## config.mk

```make
export PLATFORM = ihp-sg13g2
export DESIGN_NAME = instr_wb_slave_pipelined
export DESIGN_NICKNAME = d
export VERILOG_FILES = /design/src/rtl/instr_wb_pkg.sv /design/src/rtl/instr_wb_resp_fifo.sv /design/src/rtl/instr_wb_slave_pipelined.sv
export SDC_FILE = /design/constraint.sdc
export NUM_CORES = 1
export LEC_CHECK = 0
export ABC_AREA = 1
export BUFFER_PORTS_ARGS = -buffer_cell sg13g2_buf_4
export CORE_UTILIZATION = 42
export CTS_CLUSTER_SIZE = 7
export DETAILED_ROUTE_END_ITERATION = 7
export GPL_TIMING_DRIVEN = 1
export SLEW_MARGIN = 40
export SYNTH_ARGS = -nofsm -noshare
export SYNTH_HDL_FRONTEND = slang
export SYNTH_SLANG_ARGS = --single-unit
export TNS_END_PERCENT = 50
```

## constraint.sdc

```tcl
create_clock -name clk_i -period 1.8 [get_ports clk_i]
set_input_delay 0 -clock clk_i [delete_from_list [all_inputs] [get_ports clk_i]]
set_output_delay 0 -clock clk_i [all_outputs]
set_load 0.005 [all_outputs]
```

## src/rtl/instr_wb_pkg.sv

```systemverilog
// Shared constants and the default-width response entry for the instrumented
// Wishbone pipelined slave.
package instr_wb_pkg;

  localparam int MIN_LATENCY   = 1;
  localparam int DEF_LAT_WIDTH = 4;
  localparam int DEF_DATA_WIDTH = 32;

  // Modules with non-default widths declare a local struct of the same shape.
  typedef struct packed {
    logic [DEF_LAT_WIDTH-1:0]  rem;
    logic                      is_err;
    logic [DEF_DATA_WIDTH-1:0] data;
  } resp_entry_t;

endpackage

```

## src/rtl/instr_wb_resp_fifo.sv

```systemverilog
// In-order response queue: every live entry counts its remaining latency down,
// and only the head may answer once its countdown reaches zero.
module instr_wb_resp_fifo #(
  parameter int DATA_WIDTH = 32,
  parameter int LAT_WIDTH  = 4,
  parameter int DEPTH      = 4,
  localparam int PW = $clog2(DEPTH),
  localparam int CW = PW + 1
) (
  input  logic                  clk_i,
  input  logic                  rst_i,
  input  logic                  flush_i,
  input  logic                  push_i,
  input  logic [LAT_WIDTH-1:0]  push_rem_i,
  input  logic                  push_err_i,
  input  logic [DATA_WIDTH-1:0] push_data_i,
  input  logic                  pop_i,
  output logic                  head_ready_o,
  output logic                  head_err_o,
  output logic [DATA_WIDTH-1:0] head_data_o,
  output logic [CW-1:0]         count_o
);

  typedef struct packed {
    logic [LAT_WIDTH-1:0]  rem;
    logic                  is_err;
    logic [DATA_WIDTH-1:0] data;
  } entry_t;

  entry_t         mem_q [DEPTH];
  entry_t         mem_d [DEPTH];
  logic [PW-1:0]  rd_ptr_q, rd_ptr_d;
  logic [PW-1:0]  wr_ptr_q, wr_ptr_d;
  logic [CW-1:0]  count_q, count_d;

  always_comb begin
    logic [PW-1:0] age;
    mem_d    = mem_q;
    rd_ptr_d = rd_ptr_q;
    wr_ptr_d = wr_ptr_q;
    count_d  = count_q;
    // An entry is live when its distance from the head is below the occupancy.
    for (int i = 0; i < DEPTH; i++) begin
      age = PW'(i) - rd_ptr_q;
      if ((CW'(age) < count_q) && (mem_q[i].rem != '0))
        mem_d[i].rem = mem_q[i].rem - 1'b1;
    end
    if (push_i) begin
      mem_d[wr_ptr_q] = '{rem: push_rem_i, is_err: push_err_i, data: push_data_i};
      wr_ptr_d        = wr_ptr_q + 1'b1;
    end
    if (pop_i)
      rd_ptr_d = rd_ptr_q + 1'b1;
    if (push_i && !pop_i)
      count_d = count_q + 1'b1;
    else if (pop_i && !push_i)
      count_d = count_q - 1'b1;
    if (flush_i) begin
      rd_ptr_d = '0;
      wr_ptr_d = '0;
      count_d  = '0;
    end
  end

  always_ff @(posedge clk_i) begin
    if (rst_i) begin
      rd_ptr_q <= '0;
      wr_ptr_q <= '0;
      count_q  <= '0;
      for (int i = 0; i < DEPTH; i++) mem_q[i] <= '0;
    end else begin
      rd_ptr_q <= rd_ptr_d;
      wr_ptr_q <= wr_ptr_d;
      count_q  <= count_d;
      for (int i = 0; i < DEPTH; i++) mem_q[i] <= mem_d[i];
    end
  end

  assign head_ready_o = (count_q != '0) && (mem_q[rd_ptr_q].rem == '0);
  assign head_err_o   = mem_q[rd_ptr_q].is_err;
  assign head_data_o  = mem_q[rd_ptr_q].data;
  assign count_o      = count_q;

endmodule

```

## src/rtl/instr_wb_slave_pipelined.sv

```systemverilog
// Instrumented Wishbone B4 pipelined slave: queues up to DEPTH requests and
// answers them in order after a per-request latency, with injectable data/err.
module instr_wb_slave_pipelined
  import instr_wb_pkg::*;
#(
  parameter int DATA_WIDTH = 32,
  parameter int ADDR_WIDTH = 32,
  parameter int DEPTH      = 4,
  parameter int LAT_WIDTH  = 4,
  localparam int SW = DATA_WIDTH / 8,
  localparam int CW = $clog2(DEPTH) + 1
) (
  input  logic                  clk_i,
  input  logic                  rst_i,
  input  logic [ADDR_WIDTH-1:0] wb_adr_i,
  output logic [DATA_WIDTH-1:0] wb_dat_o,
  input  logic [DATA_WIDTH-1:0] wb_dat_i,
  input  logic                  wb_we_i,
  input  logic [SW-1:0]         wb_sel_i,
  input  logic                  wb_stb_i,
  output logic                  wb_ack_o,
  output logic                  wb_err_o,
  input  logic                  wb_cyc_i,
  output logic                  wb_stall_o,
  input  logic                  stall_request_i,
  input  logic [DATA_WIDTH-1:0] injected_data_i,
  input  logic                  err_request_i,
  input  logic [LAT_WIDTH-1:0]  ack_latency_i,
  output logic [ADDR_WIDTH-1:0] last_adr_o,
  output logic [DATA_WIDTH-1:0] last_dat_o,
  output logic [SW-1:0]         last_sel_o,
  output logic                  last_we_o,
  output logic [CW-1:0]         outstanding_o,
  output logic [31:0]           req_count_o
);

  logic                  accept;
  logic                  resp_vld;
  logic                  head_ready, head_err;
  logic [DATA_WIDTH-1:0] head_data;
  logic [CW-1:0]         count;
  logic [LAT_WIDTH-1:0]  push_rem;
  logic [DATA_WIDTH-1:0] push_data;

  logic [ADDR_WIDTH-1:0] last_adr_q, last_adr_d;
  logic [DATA_WIDTH-1:0] last_dat_q, last_dat_d;
  logic [SW-1:0]         last_sel_q, last_sel_d;
  logic                  last_we_q,  last_we_d;
  logic [31:0]           req_count_q, req_count_d;

  // Full stalls even when the head pops this cycle.
  assign wb_stall_o = stall_request_i | (count == CW'(DEPTH));
  assign accept     = wb_cyc_i & wb_stb_i & ~wb_stall_o;
  assign resp_vld   = head_ready & wb_cyc_i;

  // Latency 0 behaves as the minimum; rem counts the cycles beyond it.
  assign push_rem  = (ack_latency_i <= LAT_WIDTH'(MIN_LATENCY)) ? '0
                   : ack_latency_i - LAT_WIDTH'(MIN_LATENCY);
  assign push_data = wb_we_i ? '0 : injected_data_i;

  instr_wb_resp_fifo #(
    .DATA_WIDTH (DATA_WIDTH),
    .LAT_WIDTH  (LAT_WIDTH),
    .DEPTH      (DEPTH)
  ) u_resp_fifo (
    .clk_i        (clk_i),
    .rst_i        (rst_i),
    .flush_i      (~wb_cyc_i),
    .push_i       (accept),
    .push_rem_i   (push_rem),
    .push_err_i   (err_request_i),
    .push_data_i  (push_data),
    .pop_i        (resp_vld),
    .head_ready_o (head_ready),
    .head_err_o   (head_err),
    .head_data_o  (head_data),
    .count_o      (count)
  );

  always_comb begin
    last_adr_d  = last_adr_q;
    last_dat_d  = last_dat_q;
    last_sel_d  = last_sel_q;
    last_we_d   = last_we_q;
    req_count_d = req_count_q;
    if (accept) begin
      last_adr_d  = wb_adr_i;
      last_dat_d  = wb_dat_i;
      last_sel_d  = wb_sel_i;
      last_we_d   = wb_we_i;
      req_count_d = req_count_q + 32'd1;
    end
  end

  always_ff @(posedge clk_i) begin
    if (rst_i) begin
      last_adr_q  <= '0;
      last_dat_q  <= '0;
      last_sel_q  <= '0;
      last_we_q   <= 1'b0;
      req_count_q <= '0;
    end else begin
      last_adr_q  <= last_adr_d;
      last_dat_q  <= last_dat_d;
      last_sel_q  <= last_sel_d;
      last_we_q   <= last_we_d;
      req_count_q <= req_count_d;
    end
  end

  assign wb_ack_o      = resp_vld & ~head_err;
  assign wb_err_o      = resp_vld & head_err;
  assign wb_dat_o      = resp_vld ? head_data : '0;
  assign last_adr_o    = last_adr_q;
  assign last_dat_o    = last_dat_q;
  assign last_sel_o    = last_sel_q;
  assign last_we_o     = last_we_q;
  assign outstanding_o = count;
  assign req_count_o   = req_count_q;

endmodule

```

---- Yosys cells after proc, flatten, opt, wreduce, memory -nomap -nowiden ----
Index checks and enable logic that the tools add are counted.
storage, ports and cells
  input port bits ......................... 111
  memory bits (read-only) ................. 0
  logic and storage cells ................. 88
  bits in latches ......................... 0
  bits in writable memories ............... 0
  memories ................................ 0
  output and inout port bits .............. 139
  bits in registers ....................... 256
cells by class
  $add $sub $neg .......................... 14
  shift-type cells ........................ 0
  mux-type cells .......................... 16
  equality and inequality tests ........... 1
  order comparisons ....................... 8
  reduce and logical (&&, ||, !) cells .... 18
  multipliers ............................. 0
  div/mod/pow operators ................... 0
  bitwise logic cells ..................... 11
operator list
  operator                                                                           count
  148-bit bitwise mux                                                                1
  148-bit two-way mux                                                                1
  37-bit two-way mux                                                                 3
  37-bit binary-select mux with 2-bit select                                         1
  37-bit demux with 2-bit select                                                     1
  32-bit two-way mux                                                                 2
  32-bit by 1-bit adder with 32-bit output (second input constant)                   1
  4-bit two-way mux                                                                  5
  4-bit by 1-bit subtractor with 4-bit output (second input constant)                5
  4-bit nonzero test                                                                 4
  2-bit by 3-bit less-than comparator with 1-bit output                              4
  1-bit logical AND                                                                  8
  3-bit greater-or-equal comparator (second input constant)                          2
  3-bit two-way mux                                                                  2
  2-bit inverter with 3-bit output                                                   2
  1-bit bitwise AND                                                                  5
  2-bit by 1-bit adder with 2-bit output (second input constant)                     2
  4-bit by 1-bit less-or-equal comparator with 1-bit output (second input constant)  1
  4-bit zero test                                                                    1
  1-bit by 2-bit subtractor with 2-bit output (first input constant)                 2
  2-bit subtractor (first input constant)                                            2
  3-bit by 1-bit adder with 3-bit output (second input constant)                     1
  3-bit equality test (second input constant)                                        1
  3-bit by 1-bit less-than comparator with 1-bit output (second input constant)      1
  other kinds (7)                                                                    10

---- Logic depth before layout (Yosys ltp) ----
Gate-level depths: netlist of run 1.
  depth in word-level cells ............... 10
  mapped depth ............................ 16
  depth with buffers taken out ............ 14

---- Cells and area by module ----
Synthesis of run 1 repeated with hierarchy kept, for this count alone.
second synthesis, totals
  cell total of the unflattened synthesis .. 1452
  area, all modules ....................... 22616.2 um^2
by module, submodules not included
  module                    area an instance (um^2)  cells an instance  sequential area each (um^2)  instances
  instr_wb_resp_fifo        13876.2                  883                7593.3                       1
  instr_wb_slave_pipelined  8740.0                   569                4947.9                       1

---- Worst setup path before layout of run 1 ----
Ideal clock, no wire load.
  kind .................................... register to register
  start point ............................. register u_resp_fifo.count_q[0] (netlist: u_resp_fifo.count_o[0])
  end point ............................... register req_count_q[24] (netlist: req_count_o[24])
  buffers on the path ..................... 3
  stages on the path, launching flop included .. 16
  data arrival time ....................... 1540 ps
  data required time ...................... 1680 ps
  clock period less this slack ............ 1660 ps
  slack ................................... 140 ps
  library setup time ...................... 120 ps
  cells stage by stage .................... dfrbpq_1 > buf_8 > nor2_2 > nand2_2 > nand3_1 > buf_4 > nor3_2 > nand4_1 > nor3_2 > nand3_1 > nor3_2 > nand3_1 > buf_1 > nor3_1 > nor2b_1 > nor2_1
between the ends
  cells in the longest elaborated chain, start to end .. 4
RTL lines
  element                 RTL line                         source
  from (decl)             instr_wb_resp_fifo.sv:34         logic [CW-1:0] count_q, count_d;
  from (signal assigned)  instr_wb_resp_fifo.sv:74         count_q <= count_d;
  3-bit equality test     instr_wb_slave_pipelined.sv:52   assign wb_stall_o = stall_request_i | (count == CW'(DEPTH));
  1-bit OR                instr_wb_slave_pipelined.sv:52
  1-bit inverter          instr_wb_slave_pipelined.sv:53   assign accept = wb_cyc_i & wb_stb_i & ~wb_stall_o;
  1-bit bitwise AND       instr_wb_slave_pipelined.sv:53
  to (signal assigned)    instr_wb_slave_pipelined.sv:107  req_count_q <= req_count_d;
  to (decl)               instr_wb_slave_pipelined.sv:49   logic [31:0] req_count_q, req_count_d;
Every way passes these cells.
A chain may end at the register's enable or synchronous reset.

---- Worst setup path in the final report of run 1 ----
  start point ............................. register req_count_q[1] (netlist: req_count_o[1])
  end point ............................... register req_count_q[20] (netlist: req_count_o[20])
between the ends
  cells in the longest elaborated chain, start to end .. 1
RTL lines
  element                                   RTL line                        source
  32-bit by 1-bit adder with 32-bit output  instr_wb_slave_pipelined.sv:91  req_count_d = req_count_q + 32'd1;
Every way passes these cells.

==> impl_metrics.csv, run 1 <==
group,metric,value,unit
outcome,status,"finished clean",
clock_tree,clk_pin_slew,0.03,ns
drt,vias,11200,
layout,area_delta_synth_final,46.1,%
floorplanning,coreArea,0.0502,mm²
floorplanning,ioPinCount,250,
clock_tree,clock_sinks,256,
flow_run,drv_cap,0,
placement,port_buffers,249,
layout,finalNonFillerCells,2032,
setup_path,arrival,1.89,ns
power,max-vdd-ir-drop,0.0234,V
clock_tree,htreeDepth,3,
sta,hold_viol_final,0,
layout,multi_input_area,0.00728,mm²
sta,min_period_over_period,94.9,%
power,leakage,1430,nW
floorplanning,dieArea,0.0678,mm²
min_path,hold_start,"ack_latency_i[0]",
sta,tightest_slew,0.334,ns
drt,wl_metal4,1050,µm
grt,grt_pass1_wl,79300,µm
layout,fillCellCount,2517,
drt,via_per_inst,5.52,
placement,dpl.hpwl,38200,µm
min_path,min_path_type,"in2reg",
clock_tree,insertion_delay,0.31,ns
setup_path,cp_max_fo,6,
floorplanning,start_util,42.5,%
logic_synthesis,synth_area,0.0213,mm²
setup_path,r2r_cells,11,
floorplanning,rows,59,
clock_tree,cts-root-buf,"buf_8",
logic_synthesis,synth-seq-cells,256,
logic_synthesis,ys_warn_count,1,
logic_synthesis,synth_cell_type_count,27,
drt,wl_metal2,26800,µm
logic_synthesis,yosysSeqAreaShare,58.8,%
drt,drtAntennaViolNets,0,
sta,fmax,586,MHz
grt,overflow,0,
setup_path,r2r-start,"req_count_o[1]$_SDFFE_PP0P_",
placement,placed_area,0.0273,mm²
grt,antenna_found_initial,0,
setup_path,cp.required,1.99,ns
logic_synthesis,syn_inst,1303,
clock_tree,numCtsBuffers,46,
drt,routedWlPerCell,25.3,µm
placement,post-place-cells,1874,
layout,final_core_util,62.1,%
power,power,14.1,mW
layout,final_area,0.0312,mm²
sta,setup_viol,0,
min_path,hold_depth,4,
drt,drc,0,
drt,wl_metal3,23700,µm
setup_path,crit_type,"reg2reg",
setup_path,end_kind,"flip-flop",
drt,routed_wl,51500,µm
sta,fin_crit,1.71,ns
grt,grt_use_total,9.81,%
layout,nets,2141,
floorplanning,die_h,260,µm
placement,gp_congestion,0.579,
drt,dr.pass1.iters,4,
drt,first_iter_violations,523,
sta,rsz0062_at_grt,"yes",
logic_synthesis,synth_ff_type,"dfrbpq_1",
clock_tree,cts_tree,"built",
floorplanning,nWellTaps,0,
sta,finalMaxSlewViolations,0,
sta,drv_fanout,0,
sta,holdWs,0.0212,ns
setup_path,start_kind,"flip-flop",
setup_path,crit_start,"req_count_o[1]$_SDFFE_PP0P_",
sta,skew,0.0117,ns
clock_tree,clk_path_buf_depth,3,
grt,grt_pass1_vias,11400,
layout,layout-drive-gt1-share,17.2,%
floorplanning,die_w,260,µm
layout,diodes,0,
sta,relSlewSlack,86.7,%
layout,seq_area,0.0125,mm²
power,cellPowerDensity,453,mW/mm²
grt,grt_max_degree,9,
logic_synthesis,avgSynthCellArea,16.4,µm²
[logic make-up (layout without fill, tap and decap cells)]
logic type	Yosys count	in the layout	synth area share, %
simple gates	247	247	9.57
flops	256	256	58.8
xor+xnor	2	2	0.136
compound gates	554	554	24.2
buf+inv	243	717	7.26
other cells	1	256	0.0340
[final timing paths]
kind | slack (ns) | endpoint
min | 0.02 | u_resp_fifo.mem_q[144]$_SDFF_PP0_
min reg2reg | 0.29 | u_resp_fifo.mem_q[86]$_SDFFE_PP0P_
max reg2reg | 0.09 | req_count_o[20]$_SDFFE_PP0P_
max | 0.09 | req_count_o[20]$_SDFFE_PP0P_
[repair_timing]
item	in CTS	in global routing
pin swaps	0	6
setup endpoints to repair	21	42
setup buffers	0	6
endpoints found under the hold margin	197	0
hold buffers	102	0
resized for setup	5	18
[cells in the mapped netlist (2+ instances only)]
master	n	area, µm²
o21ai_1	216	1960
a22oi_1	70	759
nand2b_1	3	27.2
nand4_1	9	98.0
buf_1	100	726
nor3_1	35	318
nand3b_1	2	25.4
inv_1	140	762
a221oi_1	4	58.1
nor2_1	76	552
buf_8	2	47.2
nand2_1	74	537
a21oi_1	264	2400
nor2b_1	17	154
nand3_1	15	136
nor3_2	5	81.6
and2_1	4	36.3
nor4_1	3	32.7
dfrbpq_1	256	12500
[state kept, by name, summed over array words and instances (netlist names)]
register,count
u_resp_fifo.count_o,3
last_sel_o,4
last_dat_o,32
last_we_o,1
u_resp_fifo.rd_ptr_q,2
last_adr_o,32
u_resp_fifo.wr_ptr_q,2
req_count_o,32
u_resp_fifo.mem_q,148
[stage by stage]
step,TNS (ns),setup slack (ns)
floorplan,0,0.140
global placement,0,0.143
detailed placement,0,0.0587
CTS,0,0.0230
global route,-0.0839,-0.0539
finish,0,0.0924
[cell usage in the layout (no fill, tap or decap), types with 4 or more instances in the layout]
cell           Yosys  final
buf_8              2     13
inv_1            140    138
buf_1            100    141
tiehi              1    256
a221oi_1           4      4
buf_4              1    252
o21ai_1          216    216
nor3_1            35     35
buf_2              0     29
dlygate4sd3_1      0    102
nand3_1           15     15
buf_16             0     40
dfrbpq_1         256    256
nor2_1            76     74
a22oi_1           70     70
nor2b_1           17     14
a21oi_1          264    263
nand4_1            9      9
nor3_2             5      5
and2_1             4      4
nand2_1           74     74
[layer usage]
metal   up-vias  GRT usage, %  part of all wire (%)
Metal1     5893             -                     -
Metal4        0             0                   2.0
Metal2     5126          24.0                    52
Metal3      195          16.0                    46
Metal5        -             0                     0
[worst max-delay path: stages (launching register included)]
cell and delay, ns:
dfrbpq_1 0.22, nand3_1 0.20, nor3_2 0.13, nand4_1 0.16, nor3_2 0.14, nand3_1 0.15, nor3_2 0.14, nand3_1 0.12
buf_4 0.11, nor3_1 0.13, nor2b_1 0.06, nor2_1 0.05
[final cells by class]
class | instances | area share, %
multi-input cells | 803 | 23.3
repair buffers | 527 | 21.4
flip-flops and latches | 256 | 40.2
tie cells | 256 | 5.96
inverters | 140 | 2.47
clock buffers | 50 | 6.58
[power breakdown]
group	total [mW]	switching, mW	internal (mW)
sequential	7.91	0.0467	7.87
combinational	0.794	0.386	0.408
clock	5.40	1.78	3.62
Power figures use the tool's default switching activity.
==> run 2: changes to the inputs <==
--- a/config.mk
+++ b/config.mk
@@ -8,6 +8,7 @@
 export ABC_AREA = 1
 export BUFFER_PORTS_ARGS = -buffer_cell sg13g2_buf_4
 export CORE_UTILIZATION = 42
+export CTS_BUF_LIST = sg13g2_buf_8
 export CTS_CLUSTER_SIZE = 7
 export DETAILED_ROUTE_END_ITERATION = 7
 export GPL_TIMING_DRIVEN = 1
==> constraint.sdc (replaced) <==
create_clock -name clk_i -period 2.2 [get_ports clk_i]
set_input_delay 0 -clock clk_i [delete_from_list [all_inputs] [get_ports clk_i]]
set_output_delay 0 -clock clk_i [all_outputs]
set_load 0.05 [all_outputs]
==> impl_metrics.csv, run 2 (synthesized netlist as in run 1, its figures left out) <==
group,metric,value,unit
outcome,status,"finished clean",
sta,holdWs,0.0349,ns
sta,drv_fanout,0,
clock_tree,insertion_delay,0.28,ns
layout,diodes,0,
sta,min_period_over_period,91.0,%
clock_tree,cts_tree,"built",
clock_tree,clock_sinks,256,
placement,placed_area,0.0272,mm²
clock_tree,clk_pin_slew,0.03,ns
flow_run,drv_cap,0,
placement,port_buffers,249,
layout,layout-drive-gt1-share,15.8,%
sta,fin_tns_setup,0,ns
drt,wl_metal3,23700,µm
floorplanning,ioPinCount,250,
sta,tightest_slew,0.495,ns
power,swShare,16.7,%
power,intPower,8.43,mW
drt,drtAntennaViolNets,0,
power,comb_power_share,7.5,%
setup_path,crit_type,"reg2out",
grt,overflow,0,
power,clkPwrFrac,28.7,%
drt,dr.pass1.iters,4,
clock_tree,htreeDepth,3,
grt,grt_use_total,9.80,%
layout,nets,2123,
setup_path,end_kind,"output port",
setup_path,cp_max_fo,8,
floorplanning,rows,59,
grt,grt_pass1_wl,79500,µm
setup_path,arrival,2.00,ns
drt,via_per_inst,5.52,
power,max-vdd-ir-drop,0.00470,V
layout,final_core_util,60.0,%
sta,relSlewSlack,80.3,%
layout,layout_common_cells,"264 x a21oi_1, 256 x dfrbpq_1, 256 x tiehi",
drt,first_iter_violations,678,
sta,setup_viol,0,
grt,grt_pass1_vias,11400,
floorplanning,dieArea,0.0678,mm²
power,cellPowerDensity,336,mW/mm²
drt,drc,0,
placement,gp_congestion,0.578,
clock_tree,numCtsBuffers,46,
setup_path,cp.required,2.20,ns
layout,area_delta_synth_final,41.1,%
sta,fin_crit,2.00,ns
drt,wl_metal4,999,µm
floorplanning,coreArea,0.0502,mm²
floorplanning,nWellTaps,0,
clock_tree,cts-root-buf,"buf_8",
power,switchingPower,1.69,mW
placement,dpl.hpwl,38100,µm
grt,antenna_found_initial,0,
layout,largest_reg_flops,148,
floorplanning,die_h,260,µm
drt,routed_wl,51300,µm
sta,finalMaxSlewViolations,0,
drt,routedWlPerCell,25.5,µm
layout,final_common_cell,"a21oi_1",
layout,regMostFlops,"u_resp_fifo.mem_q",
floorplanning,start_util,42.5,%
drt,vias,11100,
min_path,min_path_type,"in2reg",
floorplanning,die_w,260,µm
clock_tree,clk_path_buf_depth,3,
setup_path,start_kind,"flip-flop",
layout,final_area,0.0301,mm²
drt,wl_metal2,26500,µm
sta,fmax,500,MHz
clock_tree,cts_resized,0,
sta,rsz0062_at_grt,"yes",
setup_path,regToRegSetupSlack,0.25,ns
sta,hold_viol_final,0,
grt,grt_max_degree,9,
sta,skew,0.00845,ns
power,leakage,1470,nW
power,seq_power_share,63.8,%
==> run 2: worst paths after layout <==
path / from / endpoint / cells past startpoint
worst min-delay path: wb_cyc_i / u_resp_fifo.wr_ptr_q[0]$_SDFFE_PP0P_ / 5
worst max register to register: u_resp_fifo.count_o[1]$_SDFFE_PP0P_ / u_resp_fifo.mem_q[9]$_SDFFE_PP0P_ / 10
worst max-delay path: u_resp_fifo.rd_ptr_q[0]$_SDFFE_PP0P_ / wb_dat_o[14] / 10
worst min register to register: last_adr_o[15]$_SDFFE_PP0P_ / last_adr_o[15]$_SDFFE_PP0P_ / 2
==> run 2: worst max-delay path: stages, from the launching register on <==
cell	delay, ns
dfrbpq_1	0.23
nor2_1	0.40
nand2_1	0.13
nand3_1	0.06
nor2_1	0.08
inv_1	0.22
buf_4	0.20
buf_8	0.09
buf_2	0.11
a21oi_1	0.06
buf_4	0.13
==> run 2: what timing repair did <==
item | 4_1_cts | 5_1_grt
hold endpoints to repair | 189 | 0
hold buffers | 103 | 0
endpoints found under the setup margin | 0 | 7
setup buffers | 0 | 3
==> run 2: power groups by stage <==
stage          Sequential (mW)  Clock (mW)  Combinational (mW)
2_1_floorplan             6.62           0               0.235
3_3_place_gp              6.52           0               0.619
3_5_place_dp              6.52           0               0.626
4_1_cts                   6.46        2.95               0.746
5_1_grt                   6.47        3.12               0.822
6_report                  6.46        2.90               0.762
==> run 2: layout make-up <==
cell class / count / area (µm²)
inverters: 140 / 762
tie cells: 256 / 1860
clock buffers: 50 / 1180
multi-input cells: 803 / 7240
repair buffers: 509 / 6540
fillers: 2597 / 20100
flip-flops and latches: 256 / 12500
==> run 2: per-layer routing <==
layer	GRT usage [%]	part of all wire, %	up-vias
Metal5	0	0.023	-
Metal4	0.0318	1.9	2
Metal3	16.1	46	185
Metal2	23.8	52	5075
Metal1	-	-	5851
==> run 2: metrics by stage <==
step / power [mW] / cells / setup slack (ns)
after global routing: 10.4 / 2014 / -0.0188
after global placement: 7.14 / 1858 / 0.297
after CTS: 10.2 / 2011 / 0.179
final: 10.1 / 2014 / 0.198
after detailed placement: 7.15 / 1858 / 0.207
after floorplan: 6.85 / 1558 / 0.335
==> run 3: changes to the inputs <==
--- a/config.mk
+++ b/config.mk
@@ -6,7 +6,7 @@
 export NUM_CORES = 1
 export LEC_CHECK = 0
 export ABC_AREA = 1
-export BUFFER_PORTS_ARGS = -buffer_cell sg13g2_buf_4
+export BUFFER_PORTS_ARGS = -buffer_cell sg13g2_buf_2
 export CORE_UTILIZATION = 42
 export CTS_BUF_LIST = sg13g2_buf_8
 export CTS_CLUSTER_SIZE = 7
==> constraint.sdc (replaced) <==
create_clock -name clk_i -period 2 [get_ports clk_i]
set_input_delay 0 -clock clk_i [delete_from_list [all_inputs] [get_ports clk_i]]
set_output_delay 0 -clock clk_i [all_outputs]
set_load 0.05 [all_outputs]
==> impl_metrics.csv, run 3 (synthesized netlist as in run 1, its figures left out) <==
group,metric,value,unit
outcome,status,"finished clean",
drt,drc,0,
layout,final_common_cell,"a21oi_1",
setup_path,cp_max_fo,6,
sta,drv_fanout,0,
sta,tightest_slew,0.311,ns
min_path,min_path_type,"in2reg",
power,leakage,1510,nW
floorplanning,die_w,260,µm
clock_tree,htreeDepth,3,
drt,dr.pass1.iters,5,
sta,skew,0.00786,ns
drt,drtAntennaViolNets,0,
sta,setup_viol,0,
floorplanning,dieArea,0.0678,mm²
power,cellPowerDensity,385,mW/mm²
drt,first_iter_violations,600,
clock_tree,cts_tree,"built",
layout,layout-drive-gt1-share,16.2,%
sta,fin_tns_setup,0,ns
placement,port_buffers,249,
grt,grt_use_total,9.68,%
drt,routedWlPerCell,25.5,µm
layout,layout_common_cells,"264 x a21oi_1, 262 x buf_2, 256 x dfrbpq_1, 256 x tiehi, 216 x o21ai_1",
sta,hold_viol_final,0,
sta,fmax,526,MHz
placement,dpl.hpwl,37500,µm
layout,diodes,0,
sta,fin_crit,1.90,ns
setup_path,cp.required,2.16,ns
sta,relSlewSlack,87.6,%
layout,final_core_util,57.2,%
layout,nets,2122,
drt,vias,11200,
setup_path,end_kind,"flip-flop",
placement,placed_area,0.0258,mm²
placement,dpl_worst_slack,0.0851,ns
clock_tree,clk_pin_slew,0.03,ns
setup_path,crit_type,"reg2reg",
grt,antenna_found_initial,0,
layout,final_area,0.0287,mm²
clock_tree,clock_sinks,256,
clock_tree,numCtsBuffers,46,
sta,finalMaxSlewViolations,0,
floorplanning,start_util,42.5,%
clock_tree,clk_path_buf_depth,3,
floorplanning,rows,59,
clock_tree,insertion_delay,0.28,ns
setup_path,arrival,2.06,ns
sta,rsz0062_at_grt,"yes",
flow_run,drv_cap,0,
layout,regMostFlops,"u_resp_fifo.mem_q",
floorplanning,die_h,260,µm
floorplanning,nWellTaps,0,
layout,area_delta_synth_final,34.7,%
layout,largest_reg_flops,148,
grt,grt_max_degree,9,
grt,overflow,0,
drt,via_per_inst,5.55,
placement,gp_congestion,0.585,
sta,min_period_over_period,95.0,%
setup_path,start_kind,"flip-flop",
grt,grt_pass1_wl,78700,µm
floorplanning,coreArea,0.0502,mm²
clock_tree,cts-root-buf,"buf_8",
power,max-vdd-ir-drop,0.0117,V
sta,finalWorstSetupSlack,0.0993,ns
floorplanning,ioPinCount,250,
drt,routed_wl,51400,µm
grt,grt_pass1_vias,11400,
## run 3: path summary, 6_finish.rpt
path / end / depth (start not counted) / from / slack, ns
min reg2reg: req_count_o[31]$_SDFFE_PP0P_ / 1 / req_count_o[31]$_SDFFE_PP0P_ / 0.28
min: u_resp_fifo.mem_q[17]$_SDFFE_PP0P_ / 4 / wb_we_i / 0.03
max reg2reg: req_count_o[20]$_SDFFE_PP0P_ / 11 / req_count_o[1]$_SDFFE_PP0P_ / 0.1
max: req_count_o[20]$_SDFFE_PP0P_ / 11 / req_count_o[1]$_SDFFE_PP0P_ / 0.1
## run 3: timing repair
| action | in CTS | in global routing |
|---|---|---|
| pin swaps | 0 | 3 |
| endpoints found under the hold margin | 190 | 0 |
| setup buffers | 0 | 3 |
| hold buffers | 102 | 0 |
| resized for setup | 1 | 10 |
| endpoints found under the setup margin | 3 | 25 |
## run 3: area by class of cell
| type | instances | area (µm²) |
|---|---|---|
| fill | 2709 | 21500 |
| sequential | 256 | 12500 |
| multi-input combinational | 803 | 7260 |
| timing repair buffer | 508 | 5130 |
| tie | 256 | 1860 |
| clock buffer | 50 | 1180 |
| inverter | 140 | 764 |
## run 3: layer usage
layer   wire, µm  up-vias  global-route usage, %  share of wire (%)
Metal3     23400      188                   15.7                 46
Metal1         -     5841                      -                  -
Metal4       951        2                 0.0381                1.8
Metal5         5        -                      0             0.0097
Metal2     27100     5144                   23.8                 53
## run 3: critical path, stage by stage, from the launching register on
cell	delay, ns
dfrbpq_1	0.20
nand3_1	0.19
nor3_2	0.18
nand4_1	0.22
nor3_2	0.21
nand3_1	0.16
nor3_2	0.15
nand3_1	0.13
buf_4	0.12
nor3_1	0.09
nor2b_1	0.05
nor2_1	0.07
## run 3: stage by stage
step | hold WS [ns] | cells | power (mW)
4_1_cts | 0.00423 | 2010 | 11.1
3_3_place_gp | 0.205 | 1858 | 7.77
5_1_grt | 0.0134 | 2013 | 11.4
6_report | 0.0300 | 2013 | 11.1
2_1_floorplan | 0.131 | 1558 | 7.54
3_5_place_dp | 0.206 | 1858 | 7.78
## run 3: where the power goes
group / switching (mW) / total [mW] / internal (mW)
clock: 1.36 / 3.20 / 1.84
sequential: 0.0405 / 7.11 / 7.07
combinational: 0.464 / 0.752 / 0.288
